$ cat config.mk
export PLATFORM = asap7
export DESIGN_NAME = lcd_text_arbiter
export DESIGN_NICKNAME = d
export VERILOG_FILES = /design/src/rtl/lcd_text_arbiter.sv
export SDC_FILE = /design/constraint.sdc
export NUM_CORES = 1
export LEC_CHECK = 0
export BUFFER_PORTS_ARGS = -buffer_cell BUFx2_ASAP7_75t_R
export CORE_ASPECT_RATIO = 1.4
export CORE_UTILIZATION = 51
export CORNER = TC
export CTS_CLUSTER_DIAMETER = 8
export CTS_CLUSTER_SIZE = 20
export DETAILED_ROUTE_END_ITERATION = 8
export GPL_TIMING_DRIVEN = 1
export PLACE_DENSITY_LB_ADDON = 0.1
export SLEW_MARGIN = 10
export SYNTH_ARGS = -nofsm -noshare
export SYNTH_HDL_FRONTEND = slang
export SYNTH_SLANG_ARGS = --single-unit
export TNS_END_PERCENT = 10
$ cat constraint.sdc
# times in ps, capacitances in fF
create_clock -name clk -period 250 [get_ports clk]
set_input_delay 12.5 -clock clk [delete_from_list [all_inputs] [get_ports clk]]
set_output_delay 12.5 -clock clk [all_outputs]
set_load 10 [all_outputs]
$ cat src/rtl/lcd_text_arbiter.sv
// Round-robin arbiter sharing a 32-character LCD text buffer between two writers.
// Define LCD_ARB_TIMEOUT_EN to build the grant watchdog; otherwise grants never time out.
module lcd_text_arbiter #(
    parameter int unsigned TIMEOUT    = 1024,
    parameter logic [7:0]  BLANK_CHAR = 8'h20
) (
    input  logic         clk,
    input  logic         reset,
    input  logic [1:0]   req_i,
    input  logic [1:0]   clr_req_i,
    input  logic [1:0]   done_i,
    input  logic [1:0]   wr_en_i,
    input  logic [4:0]   wr_addr0_i,
    input  logic [4:0]   wr_addr1_i,
    input  logic [7:0]   wr_char0_i,
    input  logic [7:0]   wr_char1_i,
    output logic [1:0]   gnt_o,
    output logic         busy_o,
    output logic         update_o,
    output logic         timeout_o,
    output logic [255:0] disp_text_o
);

    typedef enum logic [1:0] {S_IDLE, S_CLEAR, S_GRANT} state_t;

    state_t          state_q, state_d;
    logic            sel_q, sel_d;
    logic            pri_q, pri_d;
    logic [4:0]      clr_idx_q, clr_idx_d;
    logic            update_q, update_d;
    logic [31:0][7:0] buf_q;

    logic            wr_acc;
    logic [4:0]      wr_addr;
    logic [7:0]      wr_char;
    logic            wd_expire;

    assign wr_addr = sel_q ? wr_addr1_i : wr_addr0_i;
    assign wr_char = sel_q ? wr_char1_i : wr_char0_i;
    assign wr_acc  = (state_q == S_GRANT) && wr_en_i[sel_q];

`ifdef LCD_ARB_TIMEOUT_EN
    localparam int unsigned WD_W = $clog2(TIMEOUT);
    localparam logic [WD_W-1:0] WD_LAST = WD_W'(TIMEOUT - 1);

    logic [WD_W-1:0] wd_q, wd_d;
    logic            timeout_q;

    // Expiry fires on the cycle the counter sits at its terminal value with no write.
    assign wd_expire = (state_q == S_GRANT) && !wr_acc && (wd_q == WD_LAST);

    always_comb begin
        wd_d = wd_q;
        if (state_q != S_GRANT || wr_acc) begin
            wd_d = '0;
        end else if (wd_q != WD_LAST) begin
            wd_d = wd_q + 1'b1;
        end
    end

    always_ff @(posedge clk) begin
        if (reset) begin
            wd_q      <= '0;
            timeout_q <= 1'b0;
        end else begin
            wd_q      <= wd_d;
            timeout_q <= wd_expire;
        end
    end

    assign timeout_o = timeout_q;
`else
    assign wd_expire = 1'b0;
    assign timeout_o = 1'b0;
`endif

    always_comb begin
        state_d   = state_q;
        sel_d     = sel_q;
        pri_d     = pri_q;
        clr_idx_d = clr_idx_q;
        update_d  = 1'b0;
        case (state_q)
            S_IDLE: begin
                if (|req_i) begin
                    sel_d   = (&req_i) ? pri_q : req_i[1];
                    state_d = clr_req_i[sel_d] ? S_CLEAR : S_GRANT;
                end
            end
            S_CLEAR: begin
                // Index wraps back to 0 on the last position, ready for the next clear.
                clr_idx_d = clr_idx_q + 5'd1;
                if (clr_idx_q == 5'd31) begin
                    state_d = S_GRANT;
                end
            end
            S_GRANT: begin
                if (done_i[sel_q] || !req_i[sel_q] || wd_expire) begin
                    state_d  = S_IDLE;
                    update_d = 1'b1;
                    pri_d    = ~sel_q;
                end
            end
            default: state_d = S_IDLE;
        endcase
    end

    always_ff @(posedge clk) begin
        if (reset) begin
            state_q   <= S_IDLE;
            sel_q     <= 1'b0;
            pri_q     <= 1'b0;
            clr_idx_q <= 5'd0;
            update_q  <= 1'b0;
        end else begin
            state_q   <= state_d;
            sel_q     <= sel_d;
            pri_q     <= pri_d;
            clr_idx_q <= clr_idx_d;
            update_q  <= update_d;
        end
    end

    always_ff @(posedge clk) begin
        if (reset) begin
            buf_q <= {32{BLANK_CHAR}};
        end else if (state_q == S_CLEAR) begin
            buf_q[clr_idx_q] <= BLANK_CHAR;
        end else if (wr_acc) begin
            buf_q[wr_addr] <= wr_char;
        end
    end

    assign gnt_o       = (state_q == S_GRANT) ? (sel_q ? 2'b10 : 2'b01) : 2'b00;
    assign busy_o      = (state_q != S_IDLE);
    assign update_o    = update_q;
    assign disp_text_o = buf_q;

endmodule

## Word-level counts from Yosys, hierarchy flattened

Index checks and enable logic that the tools add are counted.

| word-level totals | value |
|---|---|
| flip-flop bits (word level) | 266 |
| input bits | 36 |
| output and inout port bits | 261 |
| logic and storage cells | 95 |

| cells by class | value |
|---|---|
| $add $sub $neg | 1 |
| magnitude comparators | 6 |
| equal/unequal tests | 6 |
| mux-type cells | 26 |
| bitwise operators | 5 |
| reduce and logical (&&, ||, !) cells | 14 |

Operators by type and width:

| kind | count |
|---|---|
| 256-bit two-way mux | 2 |
| 256-bit bitwise mux | 1 |
| 224-bit bitwise AND | 1 |
| 224-bit inverter | 1 |
| 8-bit demux with 5-bit select | 2 |
| 32-bit bitwise OR | 1 |
| 8-bit two-way mux | 3 |
| 5-bit by 6-bit less-than comparator with 1-bit output, second input constant | 2 |
| 2-bit two-way mux | 6 |
| 5-bit by 1-bit >= comparator with 1-bit output, second input constant | 2 |
| 1-bit two-way mux | 10 |
| 2-bit case mux with 3 select lines | 1 |
| 2-bit AND reduction | 3 |
| 5-bit by 1-bit adder with 5-bit output, second input constant | 1 |
| 5-bit == test, second input constant | 1 |
| 5-bit two-way mux | 1 |
| 1-bit by 2-bit less-than comparator with 1-bit output, second input constant | 2 |
| 2-bit inequality test, second input constant | 2 |
| 2-bit nonzero test | 2 |
| 2-bit OR reduction | 2 |
| 1-bit logical AND | 3 |
| 3-bit AND reduction | 1 |
| 2-bit by 1-bit == test with 1-bit output, second input constant | 1 |
| 2-bit == test, second input constant | 1 |
| other kinds (5) | 6 |

## Logic depth before layout (Yosys ltp)

Gate-level depths: netlist of the first run.

| logic depth | value |
|---|---|
| word-level depth | 8 |
| mapped depth | 9 |

## Worst setup path after synthesis of the first run

No wires, ideal clock.

| timing path | value |
|---|---|
| path kind | register -> register |
| start | register sel_q |
| end | register buf_q (netlist bit disp_text_o[84]) |
| arrival | 267.3 ps |
| data required time | 228.5 ps |
| path slack | -38.8 ps |
| cell stages (with the launch flop) | 9 |
| buffers on the path | 3 |
| clock period less this slack | 288.8 ps |
| cells stage by stage | DFFHQNx1 INVx2 AO21x1 BUFx3 BUFx4f NAND3x1 BUFx2 OR3x1 AOI21x1 |

| on the way | value |
|---|---|
| longest elaborated chain between the ends | 8 |
| elaborated cells on any way between the ends | 14 |
| classes of those cells | order compare: 2; mux: 9; reduce/logical: 3 |

RTL lines:

| item | RTL line | source |
|---|---|---|
| start, declared | 27 | `logic sel_q, sel_d;` |
| start signal, assigned | 117 | `sel_q <= sel_d;` |
| 5-bit two-way mux | 38 | `assign wr_addr = sel_q ? wr_addr1_i : wr_addr0_i;` |
| 5-bit by 6-bit less-than comparator with 1-bit output (not written as such) / 5-bit by 1-bit >= comparator with 1-bit output (equally long branches) | 130 | `buf_q[wr_addr] <= wr_char;` |
| 1-bit logical AND (not written as such) | 130 |  |
| 8-bit two-way mux (not written as such) | 130 |  |
| 8-bit demux with 5-bit select | 130 |  |
| 256-bit bitwise mux | 130 |  |
| 256-bit two-way mux | 129 | `end else if (wr_acc) begin` |
| 256-bit two-way mux | 127 | `end else if (state_q == S_CLEAR) begin` |
| end signal, assigned | 126 | `buf_q <= {32{BLANK_CHAR}};` |
| end signal, assigned by index | 130 |  |
| end, declared | 31 | `logic [31:0][7:0] buf_q;` |

Parallel ways exist; a longest one is shown, timed or not. The select of a mux whose other input is x is not followed.
A chain may end at the register's enable or synchronous reset.

## Worst setup path in the final report of the first run

| timing path | value |
|---|---|
| start | register sel_q |
| end | register buf_q (netlist bit disp_text_o[86]) |

Same word-level chain as after synthesis.

==> results of run 1 <==
-- logic make-up (layout without fill, tap and decap cells) --
family                 Yosys count  after routing
AO/OA/AOI/OAI                  627            630
XOR/XNOR                         2              2
buffers and inverters          428            832
flip-flops                     266            266
other                            1              1
AND/OR/NAND/NOR                372            373
-- registers in the layout, indices dropped and copies added (netlist names) --
signal / cells
clr_idx_q: 5
update_o: 1
disp_text_o: 256
pri_q: 1
state_q: 2
sel_q: 1
-- cells in the final DEF, fill, tap and decap left out, types with 3 or more instances in the layout --
cell type | netlist | routed
AND2x2 | 62 | 49
INVx2 | 3 | 5
OR2x2 | 10 | 7
OR4x1 | 9 | 9
AOI22x1 | 3 | 3
AND3x1 | 40 | 34
BUFx16f | 0 | 14
BUFx12f | 0 | 6
BUFx6f | 5 | 88
OA33x2 | 3 | 3
AO32x1 | 81 | 81
AO21x1 | 230 | 228
OAI21x1 | 3 | 4
AND2x4 | 3 | 14
OA211x2 | 19 | 19
BUFx8 | 0 | 3
AO21x2 | 5 | 7
AOI211x1 | 8 | 8
NOR2x1 | 18 | 15
OA21x2 | 59 | 61
NAND2x2 | 0 | 4
DFFHQNx1 | 266 | 266
BUFx3 | 25 | 111
OR3x1 | 148 | 148
BUFx2 | 115 | 318
NAND2x1 | 52 | 48
AO221x1 | 51 | 50
BUFx4f | 2 | 7
AND4x1 | 17 | 12
AND5x2 | 3 | 3
NOR2x2 | 1 | 4
AND3x2 | 1 | 4
INVx1 | 278 | 275
AND4x2 | 2 | 7
AOI21x1 | 159 | 159
AND3x4 | 1 | 5
-- area by class of cell --
class | count | area, um2
clock buffer | 18 | 5.13
clock inverter | 2 | 0.204
fill | 2235 | 142
inverter | 281 | 12.4
multi-input combinational | 1005 | 105
sequential | 266 | 77.6
tap | 174 | 5.07
tie | 1 | 0.0437
timing repair buffer | 531 | 48.3
-- power groups by stage --
stage	combinational, uW	sequential, uW	clock (uW)
global route	624	1280	916
detailed placement	545	1330	0
global placement	544	1330	0
CTS	597	1290	882
finish	609	1280	880
floorplan	375	1320	0
-- metrics by stage --
| step | setup slack [ps] | power (uW) | util [%] | instances | area [um2] |
|---|---|---|---|---|---|
| final | -45.0 | 2770 | 64.1 | 2278 | 254 |
| after global routing | -49.8 | 2820 | 64.1 | 2278 | 254 |
| after CTS | -42.7 | 2770 | 63.9 | 2272 | 253 |
| after detailed placement | -46.9 | 1870 | 61.0 | 2213 | 242 |
| after global placement | -42.8 | 1870 | 61.0 | 2213 | 242 |
| after floorplan | -38.5 | 1700 | - | 1696 | 205 |
-- timing repair --
action                                 CTS  global route
setup buffers                            6             4
pin swaps                               72            41
hold buffers                            26             0
resized for setup                       62             6
endpoints found under the hold margin   99             0
gates cloned                             7             2
setup endpoints to repair              260           260
-- layer usage --
| layer | vias up | part of all wire, % |
|---|---|---|
| M7 | - | 0 |
| M6 | 0 | 0 |
| M5 | 0 | 2.5 |
| M4 | 153 | 12 |
| M3 | 1397 | 51 |
| M2 | 9627 | 35 |
| M1 | 6680 | - |
-- tightest hold or removal path, cell delays in order --
cell and delay (ps):
BUFx2 15, BUFx2 20, AOI21x1 23, OR4x1 22
AOI21x1 9
-- worst max-delay path by stage --
| stage | to | slack, ps | cells past startpoint |
|---|---|---|---|
| after floorplan | disp_text_o[159] | -39 | 8 |
| after CTS | disp_text_o[185] | -43 | 9 |
| after global routing | disp_text_o[185] | -50 | 9 |
| after global placement | disp_text_o[157] | -43 | 7 |
| after detailed placement | disp_text_o[99] | -47 | 8 |
| final | disp_text_o[86] | -45 | 9 |
==> key figures, run 1 <==
GRT
  – Global Route M2 Usage: 32.0%
  – Gr ovfl total: 0
  – Vias in the first global route: 16.0k
  – M3 Track Usage GR: 31.0%
  – First-pass GRT wire length: 8980 um
  – Most Used Layer, Global Route: M2
  – Largest net degree at the start of global routing: 71
  – GRT Resource Usage Total: around 14%
  – GR Util M4: 3.91%

Setup path
  – Slowest CP cell: DFFHQNx1
  – WP data required: 314 ps
  – Most frequent CP cell: BUFx6f
  – CP max FO: 13
  – Reg-to-Reg Start: sel_q
  – CP bufs+invs: 5
  – Crit. Startpoint: sel_q
  – CP peak stage delay: 56 ps
  – Sequence of cells on the critical path: BUFx6f, INVx2, BUFx6f, BUFx3, NAND2x1, OA33x2, BUFx6f, OR3x1, AOI21x1
  – Worst Path Arrival: 359 ps
  – Startpoint Class: register
  – CP Class: reg2reg
  – RR Endpoint: disp_text_o[86]
  – Crit path max-delay family: buffers and inverters
  – R2R Setup Slk: -45 ps
  – Crit end category: register
  – Worst Reg2Reg Path Length in Cells: 9

Min path
  – HP Class: in2reg
  – Hold path cells: 5
  – Hold Crit Start: wr_char1_i[1]
  – Worst Hold End: disp_text_o[185]

Route
  – First-pass DRT Iterations: 4
  – DRC: 0
  – Routed WL: 6060 um
  – DR iter-0 viols: 538
  – Via count: 17.9k
  – DR WL/cell: 2.66 um
  – WL M3: 3080 um
  – DR WL M4: 698 um
  – Via/cell ratio: between 7 and 8
  – Length of routed wiring on M2: 2130 um
  – Antenna viol nets, final: 0

Die
  – Placement Rows: 87
  – Core area: 396 um2
  – Initial core utilization: 51.5%
  – Die Span Y: 25.7 um
  – Die W: 18.9 um
  – DIE AREA: between 400 and 500 um2
  – Ports: 297

Cells and area
  – Share of cells above drive strength 1: 36.0%
  – Synthesis-to-layout area growth: 24.4%
  – # diodes: 0
  – Final net count: 2139

STA
  – Relative slew margins: about three fifths
  – Minimum clock period: 295 ps
  – Final worst slack: -45.0 ps
  – Final Hold Vio Count: 0
  – Worst Tran Pin Value: 133 ps
  – Setup TNS Final: -8473 ps
  – Final Slew Violations: 0
  – Achievable frequency: approximately 3400 MHz
  – Clock skew: around 7.3 ps
  – Final hold slack: 3.49 ps
  – RSZ-0062 raised after global routing: true
  – Fin crit share: 118%
  – Final number of setup-violating endpoints: approximately 260

Yosys
  – Most common cell in the netlist: INVx1
  – Top cell type's share of synthesized area: 38.0%
  – Area contributors post-synth: DFFHQNx1 38%, AO21x1 9.9%, AOI21x1 9.1%
  – Compound-Gate Fraction of Synth Area: between 30 and 40%
  – Synthesized-area fraction occupied by adder cells: 0%
  – Syn_area_per_cell: roughly 0.12 um2
  – #FFs+latches synth: roughly 270
  – Syn Nets: approximately 1.7k
  – Synth cell types: 42
  – Top_reg_cell synth: DFFHQNx1
  – Mapped Cells: 1696
  – Ys async rst share: 0%
  – Seq/Total Area, Yosys: 38.0%
  – Largest family of logic cells by synthesized area: compound AO/OA/AOI/OAI gates
  – Ys Warns: 1
  – XOR/XNOR Fraction of Synth Area: 0.157%
  – Area leader, netlist: DFFHQNx1
  – Simple-gate portion of the synthesized area: 16.8%
  – Mapped cell area: 204 um2
  – Post-synth top cells: 278 x INVx1, 266 x DFFHQNx1, 230 x AO21x1

Power
  – Leakage power: 0.275 uW
  – P_int: 1970 uW
  – Clk pwr share: 31.8%
  – Max IR drop VDD: just under 5 mV
  – Switching Share: 28.8%
  – Power density over the cells: 10900 nW/um2
  – Reg power frac: 46.3%
  – Net Sw Power: 800 uW
  – Comb power frac: 22.0%

Clocking
  – TritonCTS Buffers: 17
  – Clock Path Buffers: 3
  – CTS tree: built
  – Reg clk slew, reported paths: 16 ps
  – Clock Latency Late Sink: 86 ps
  – Total clock sinks: 266
  – H-tree depth: 1
  – Root Buffer: BUFx8

Placement
  – Placer Congestion: 0.623
  – Final HPWL DP: between 4000 and 5000 um
  – Port buffer count: 295

Run
  – Maxcap violations: 0

Run status
  – Status: complete, but fails checks
  – Failing checks: setup timing
No activity file was read; power rests on OpenSTA's default activity.
==> inputs of run 2 (changes only) <==
Clock period 250 ps to 239 ps, I/O delays scaled along.
==> run 2 against run 1 <==
Effect of this change:
- the run still ends with setup timing unresolved
- sequential power grew 5%
- combinational power grew 8.0%
- hold slack lost 2.0 ps
- wire length grew 1.3%
- clock power grew 10%
- utilization grew 0.94 points
- sequential share of layout area shrank 0.44 points
- via count grew 1.9%
- maximum frequency grew 0.86%
- critical path depth shrank 1
- flip-flop and latch count is the same
- design area grew 1.5%
- largest cell class unchanged
==> key figures, run 2 (synthesis results as in run 1) <==
Cells and area
  – Synthesis-to-layout area growth: 26.3%
  – Max reg flops: about 260
  – Commonest non-fill, non-tap cell in the layout: BUFx2
  – Post-Layout Cell Count: ~2.3k
  – Final net count: 2162
  – Commonest non-fill, non-tap cells in the layout: 323 x BUFx2, 276 x INVx1, 265 x DFFHQNx1
  – Share of cells above drive strength 1: a little under two fifths
  – # diodes: 0

Clocking
  – Clock Path Buffers: 3
  – Reg clk slew, reported paths: 17 ps
  – CTS tree: built
  – Clock Latency Late Sink: roughly 85 ps
  – Total clock sinks: 266
  – H-tree depth: 1
  – TritonCTS Buffers: 17
  – Root Buffer: BUFx8

Setup path
  – CP peak stage delay: 58 ps
  – Crit end category: register
  – Slowest CP cell: DFFHQNx1
  – Worst Path Arrival: between 300 and 400 ps
  – CP Class: reg2reg
  – Crit path max-delay family: simple AND/OR/NAND/NOR gates
  – CP max FO: 6
  – Sequence of cells on the critical path: BUFx3, BUFx6f, BUFx6f, AND4x2, NOR2x2, BUFx3, OR4x1, AOI21x1
  – Worst Reg2Reg Path Length in Cells: 8
  – Worst path depth: 8
  – Reg-to-Reg Start: sel_q
  – CP bufs+invs: 4
  – Crit. Startpoint: sel_q
  – WP data required: 305 ps
  – Startpoint Class: register

Die
  – Ports: 297
  – Placement Rows: 87
  – Initial core utilization: between 50% and 60%
  – DIE AREA: 485 um2
  – Die W: about 19 um
  – Die Span Y: 25.7 um
  – Core area: 396 um2

STA
  – Final worst slack: -53.5 ps
  – Clock skew: 7.05 ps
  – Worst Tran Pin Value: 250 ps
  – Minimum clock period: 293 ps
  – RSZ-0062 raised after global routing: true
  – Final number of setup-violating endpoints: 260
  – Setup TNS Final: -11412 ps
  – Fin crit share: 122%
  – Achievable frequency: 3420 MHz
  – Final Slew Violations: 0
  – Final Hold Vio Count: 0
  – Relative slew margins: 22.0%

Power
  – Power density over the cells: approximately 12000 nW/um2
  – P_int: 2120 uW
  – Max IR drop VDD: 5.65 mV
  – Comb power frac: 22.2%
  – Tot Pwr: 2970 uW
  – Switching Share: approximately 29%
  – Clk pwr share: 32.6%
  – Reg power frac: 45.3%
  – Net Sw Power: roughly 850 uW
  – Leakage power: between 0.2 and 0.3 uW

Placement
  – Final HPWL DP: 4420 um
  – Placer Congestion: 0.610
  – Placed cell count: 2221
  – Placement Setup Slack: -64.2 ps
  – Port buffer count: 295

Run status
  – Failing checks: setup timing
  – Status: complete, but fails checks

GRT
  – Vias in the first global route: 16.2k
  – Largest net degree at the start of global routing: 79
  – First-pass GRT wire length: roughly 9000 um
  – GRT Resource Usage Total: between 10 and 15%
  – Gr ovfl total: 0

Route
  – Via/cell ratio: 7.90
  – Via count: 18.2k
  – Antenna viol nets, final: 0
  – Routed WL: 6140 um
  – First-pass DRT Iterations: 4
  – DR WL/cell: 2.67 um
  – DRC: 0
  – DR iter-0 viols: 480

Min path
  – Hold path cells: 5
  – Hold Crit Start: wr_char1_i[7]
  – HP Class: in2reg

Run
  – Maxcap violations: 0
run 2: cell count changes in the layout (fill, tap and decap cells not counted), sizes merged:
cell	change
BUF	+24
INV	-1
AND2	+1
run 2: power groups by stage:
stage	Combinational [uW]	Clock, uW	Sequential [uW]
floorplan	392	0	1380
global placement	570	0	1390
detailed placement	572	0	1390
CTS	640	965	1350
global route	675	1000	1340
finish	658	968	1340
run 2: final cells by class:
cell class / instances / area (um2)
tie: 1 / 0.0437
multi-input combinational: 1006 / 106
timing repair buffer: 553 / 50.9
tap: 174 / 5.07
clock inverter: 1 / 0.102
fill: 2285 / 138
inverter: 281 / 12.4
sequential: 266 / 77.6
clock buffer: 20 / 5.64
run 2: final timing paths:
check | endpoint | slack, ps
setup / recovery | disp_text_o[188] | -54
hold / removal | disp_text_o[191] | 1
setup reg to reg | disp_text_o[188] | -54
hold reg to reg | disp_text_o[67] | 67
run 2: tightest hold or removal path: stages:
cell	delay, ps
BUFx2	15
BUFx2	20
AOI21x1	21
OR4x1	22
AOI21x1	9
run 2: timing repair:
item,CTS,global route
resized for setup,85,19
pin swaps,94,73
hold endpoints to repair,162,2
setup buffers,9,3
cloned,19,0
setup endpoints to repair,261,262
hold buffers,28,1
run 2: through the flow:
stage	util [%]	hold WS [ps]	instance area (um2)
floorplan	-	41.3	205
global placement	61.1	49.1	242
detailed placement	61.1	49.0	242
CTS	64.7	0.129	256
global route	65.1	0.925	257
finish	65.1	1.45	257
run 2: layer usage:
layer / track usage (%) / vias up / routed length [um]
M3: 31.2 / 1510 / 3080
M5: 2.67 / 2 / 150
M2: 32.4 / 9782 / 2140
M4: 4.79 / 172 / 768
M6: 0 / 0 / 0
M7: 0 / - / 0
M1: - / 6728 / -
==> inputs of run 3 (changes only) <==
Settings changed: CORE_ASPECT_RATIO 1.4 to default.
==> run 3 against run 2 <==
Effect of this change:
- the flow still finishes with violations (setup timing)
- total power fell by 7.6%
- non-clock buffer count fell by 3
- clock power fell by 19%
- register-to-register slack got worse by 13 ps
- clock skew rose by 0.71 ps
- critical endpoint is now disp_text_o[183]
==> key figures, run 3 (synthesis results as in run 1) <==
Die
  – Placement Rows: 73
  – Initial core utilization: 51.9%
  – Ports: 297
  – Die Span Y: between 20 and 25 um
  – Die W: roughly 22 um
  – DIE AREA: 484 um2
  – Core area: slightly below 400 um2

Clocking
  – Root Buffer: BUFx4
  – Clock Latency Late Sink: 98 ps
  – Reg clk slew, reported paths: about 24 ps
  – H-tree depth: 1
  – Total clock sinks: about 270
  – TritonCTS Buffers: 19
  – Clock Path Buffers: 3
  – CTS tree: built

Route
  – Via/cell ratio: 8.01
  – Via count: 18.2k
  – DR WL/cell: approximately 2.7 um
  – DR iter-0 viols: 628
  – Length of routed wiring on M2: approximately 2100 um
  – First-pass DRT Iterations: 5
  – Routed WL: 6040 um
  – Antenna viol nets, final: 0
  – DR WL M4: 874 um
  – DRC: 0
  – WL M3: about 2800 um

Setup path
  – R2R Setup Slk: -66 ps
  – Startpoint Class: register
  – Worst Path Arrival: around 380 ps
  – Critical path destination: disp_text_o[183]
  – WP data required: between 300 and 400 ps
  – CP max FO: 10
  – RR Endpoint: disp_text_o[183]
  – CP Class: reg2reg
  – Worst Reg2Reg Path Length in Cells: 8
  – Crit end category: register
  – Reg-to-Reg Start: sel_q
  – Crit. Startpoint: sel_q

Placement
  – Placer Congestion: ~0.61
  – Placed cell count: 2182
  – Port buffer count: 295
  – Final HPWL DP: 4350 um

GRT
  – GRT Resource Usage Total: between 10% and 20%
  – Vias in the first global route: roughly 16k
  – Largest net degree at the start of global routing: slightly above 70
  – Gr ovfl total: 0
  – First-pass GRT wire length: 8970 um

STA
  – Achievable frequency: 3270 MHz
  – Clock skew: 7.75 ps
  – Final Hold Vio Count: 0
  – Worst Tran Pin Value: 138 ps
  – Fin crit share: 128%
  – RSZ-0062 raised after global routing: true
  – Relative slew margins: 56.9%
  – Final Slew Violations: 0
  – Minimum clock period: 305 ps
  – Final number of setup-violating endpoints: 261
  – Setup TNS Final: -14324 ps
  – Final worst slack: -66.5 ps

Power
  – Power density over the cells: 10900 nW/um2
  – Max IR drop VDD: 5.36 mV
  – Leakage power: 0.273 uW

Cells and area
  – Max reg flops: around 260
  – Share of cells above drive strength 1: 36.7%
  – Fillers: ~2.1k
  – Final net count: 2158
  – Synthesis-to-layout area growth: 23.9%
  – Post-Layout Cell Count: ~2.3k
  – # diodes: 0
  – Commonest non-fill, non-tap cells in the layout: 340 x BUFx2, 275 x INVx1, 265 x DFFHQNx1
  – Commonest non-fill, non-tap cell in the layout: BUFx2

Run status
  – Status: complete, but fails checks
  – Failing checks: setup timing

Run
  – Maxcap violations: 0

Min path
  – HP Class: in2reg
## run 3: layout make-up
cell class | count | area (um2) | area share, %
multi-input combinational | 1003 | 105 | 41.4
clock buffer | 21 | 3.75 | 1.48
tie | 1 | 0.0437 | 0.0173
clock inverter | 6 | 0.919 | 0.364
sequential | 266 | 77.6 | 30.7
timing repair buffer | 550 | 49.2 | 19.5
tap | 146 | 4.26 | 1.69
inverter | 281 | 12.4 | 4.91
## run 3: metrics by stage
step	util (%)	power [uW]	instance area, um2	setup slack, ps	hold slack (ps)
2_1_floorplan	-	1780	205	-49.5	41.3
3_3_place_gp	61.1	1950	240	-61.9	40.9
3_5_place_dp	61.1	1950	240	-66.1	41.7
4_1_cts	64.2	2740	252	-57.6	0.151
5_1_grt	64.3	2800	253	-68.5	0.0998
6_report	64.3	2750	253	-66.5	1.11
## run 3: worst min-delay path by stage
stage	start	end	cells past startpoint
final	wr_char1_i[1]	disp_text_o[73]	6
after global routing	wr_char1_i[3]	disp_text_o[75]	6
after CTS	wr_char1_i[3]	disp_text_o[75]	6
after detailed placement	reset	disp_text_o[240]	2
after global placement	reset	disp_text_o[240]	2
after floorplan	req_i[0]	sel_q	3
## run 3: worst max-delay path: stages, from the launching register on
cell	delay, ps
DFFHQNx2	78
AND2x2	31
AO21x2	38
BUFx3	27
AND3x1	19
BUFx6f	23
BUFx6f	24
AO21x1	25
AOI21x1	14
## run 3: layer usage
| metal | global-route usage, % | share of wire, % | vias up |
|---|---|---|---|
| M1 | - | - | 6718 |
| M2 | 33.5 | 34 | 9593 |
| M3 | 28.7 | 47 | 1658 |
| M4 | 5.01 | 14 | 250 |
| M5 | 3.42 | 3.9 | 0 |
| M6 | 0 | 0 | 0 |
| M7 | 0 | 0 | - |
## run 3: report_power, final
part | internal [uW] | switching [uW] | leakage [uW] | total [uW]
combinational | 261 | 367 | 0.209 | 628
sequential | 1320 | 7.21 | 0.0580 | 1330
clock | 329 | 457 | 0.00614 | 786
## run 3: what timing repair did
item                                    in CTS  in global routing
hold buffers                                48                  0
endpoints found under the setup margin     261                263
pin swaps                                   82                 37
hold endpoints to repair                   219                  0
resized for setup                           70                  7
setup buffers                                8                  2
cloned                                       6                  1
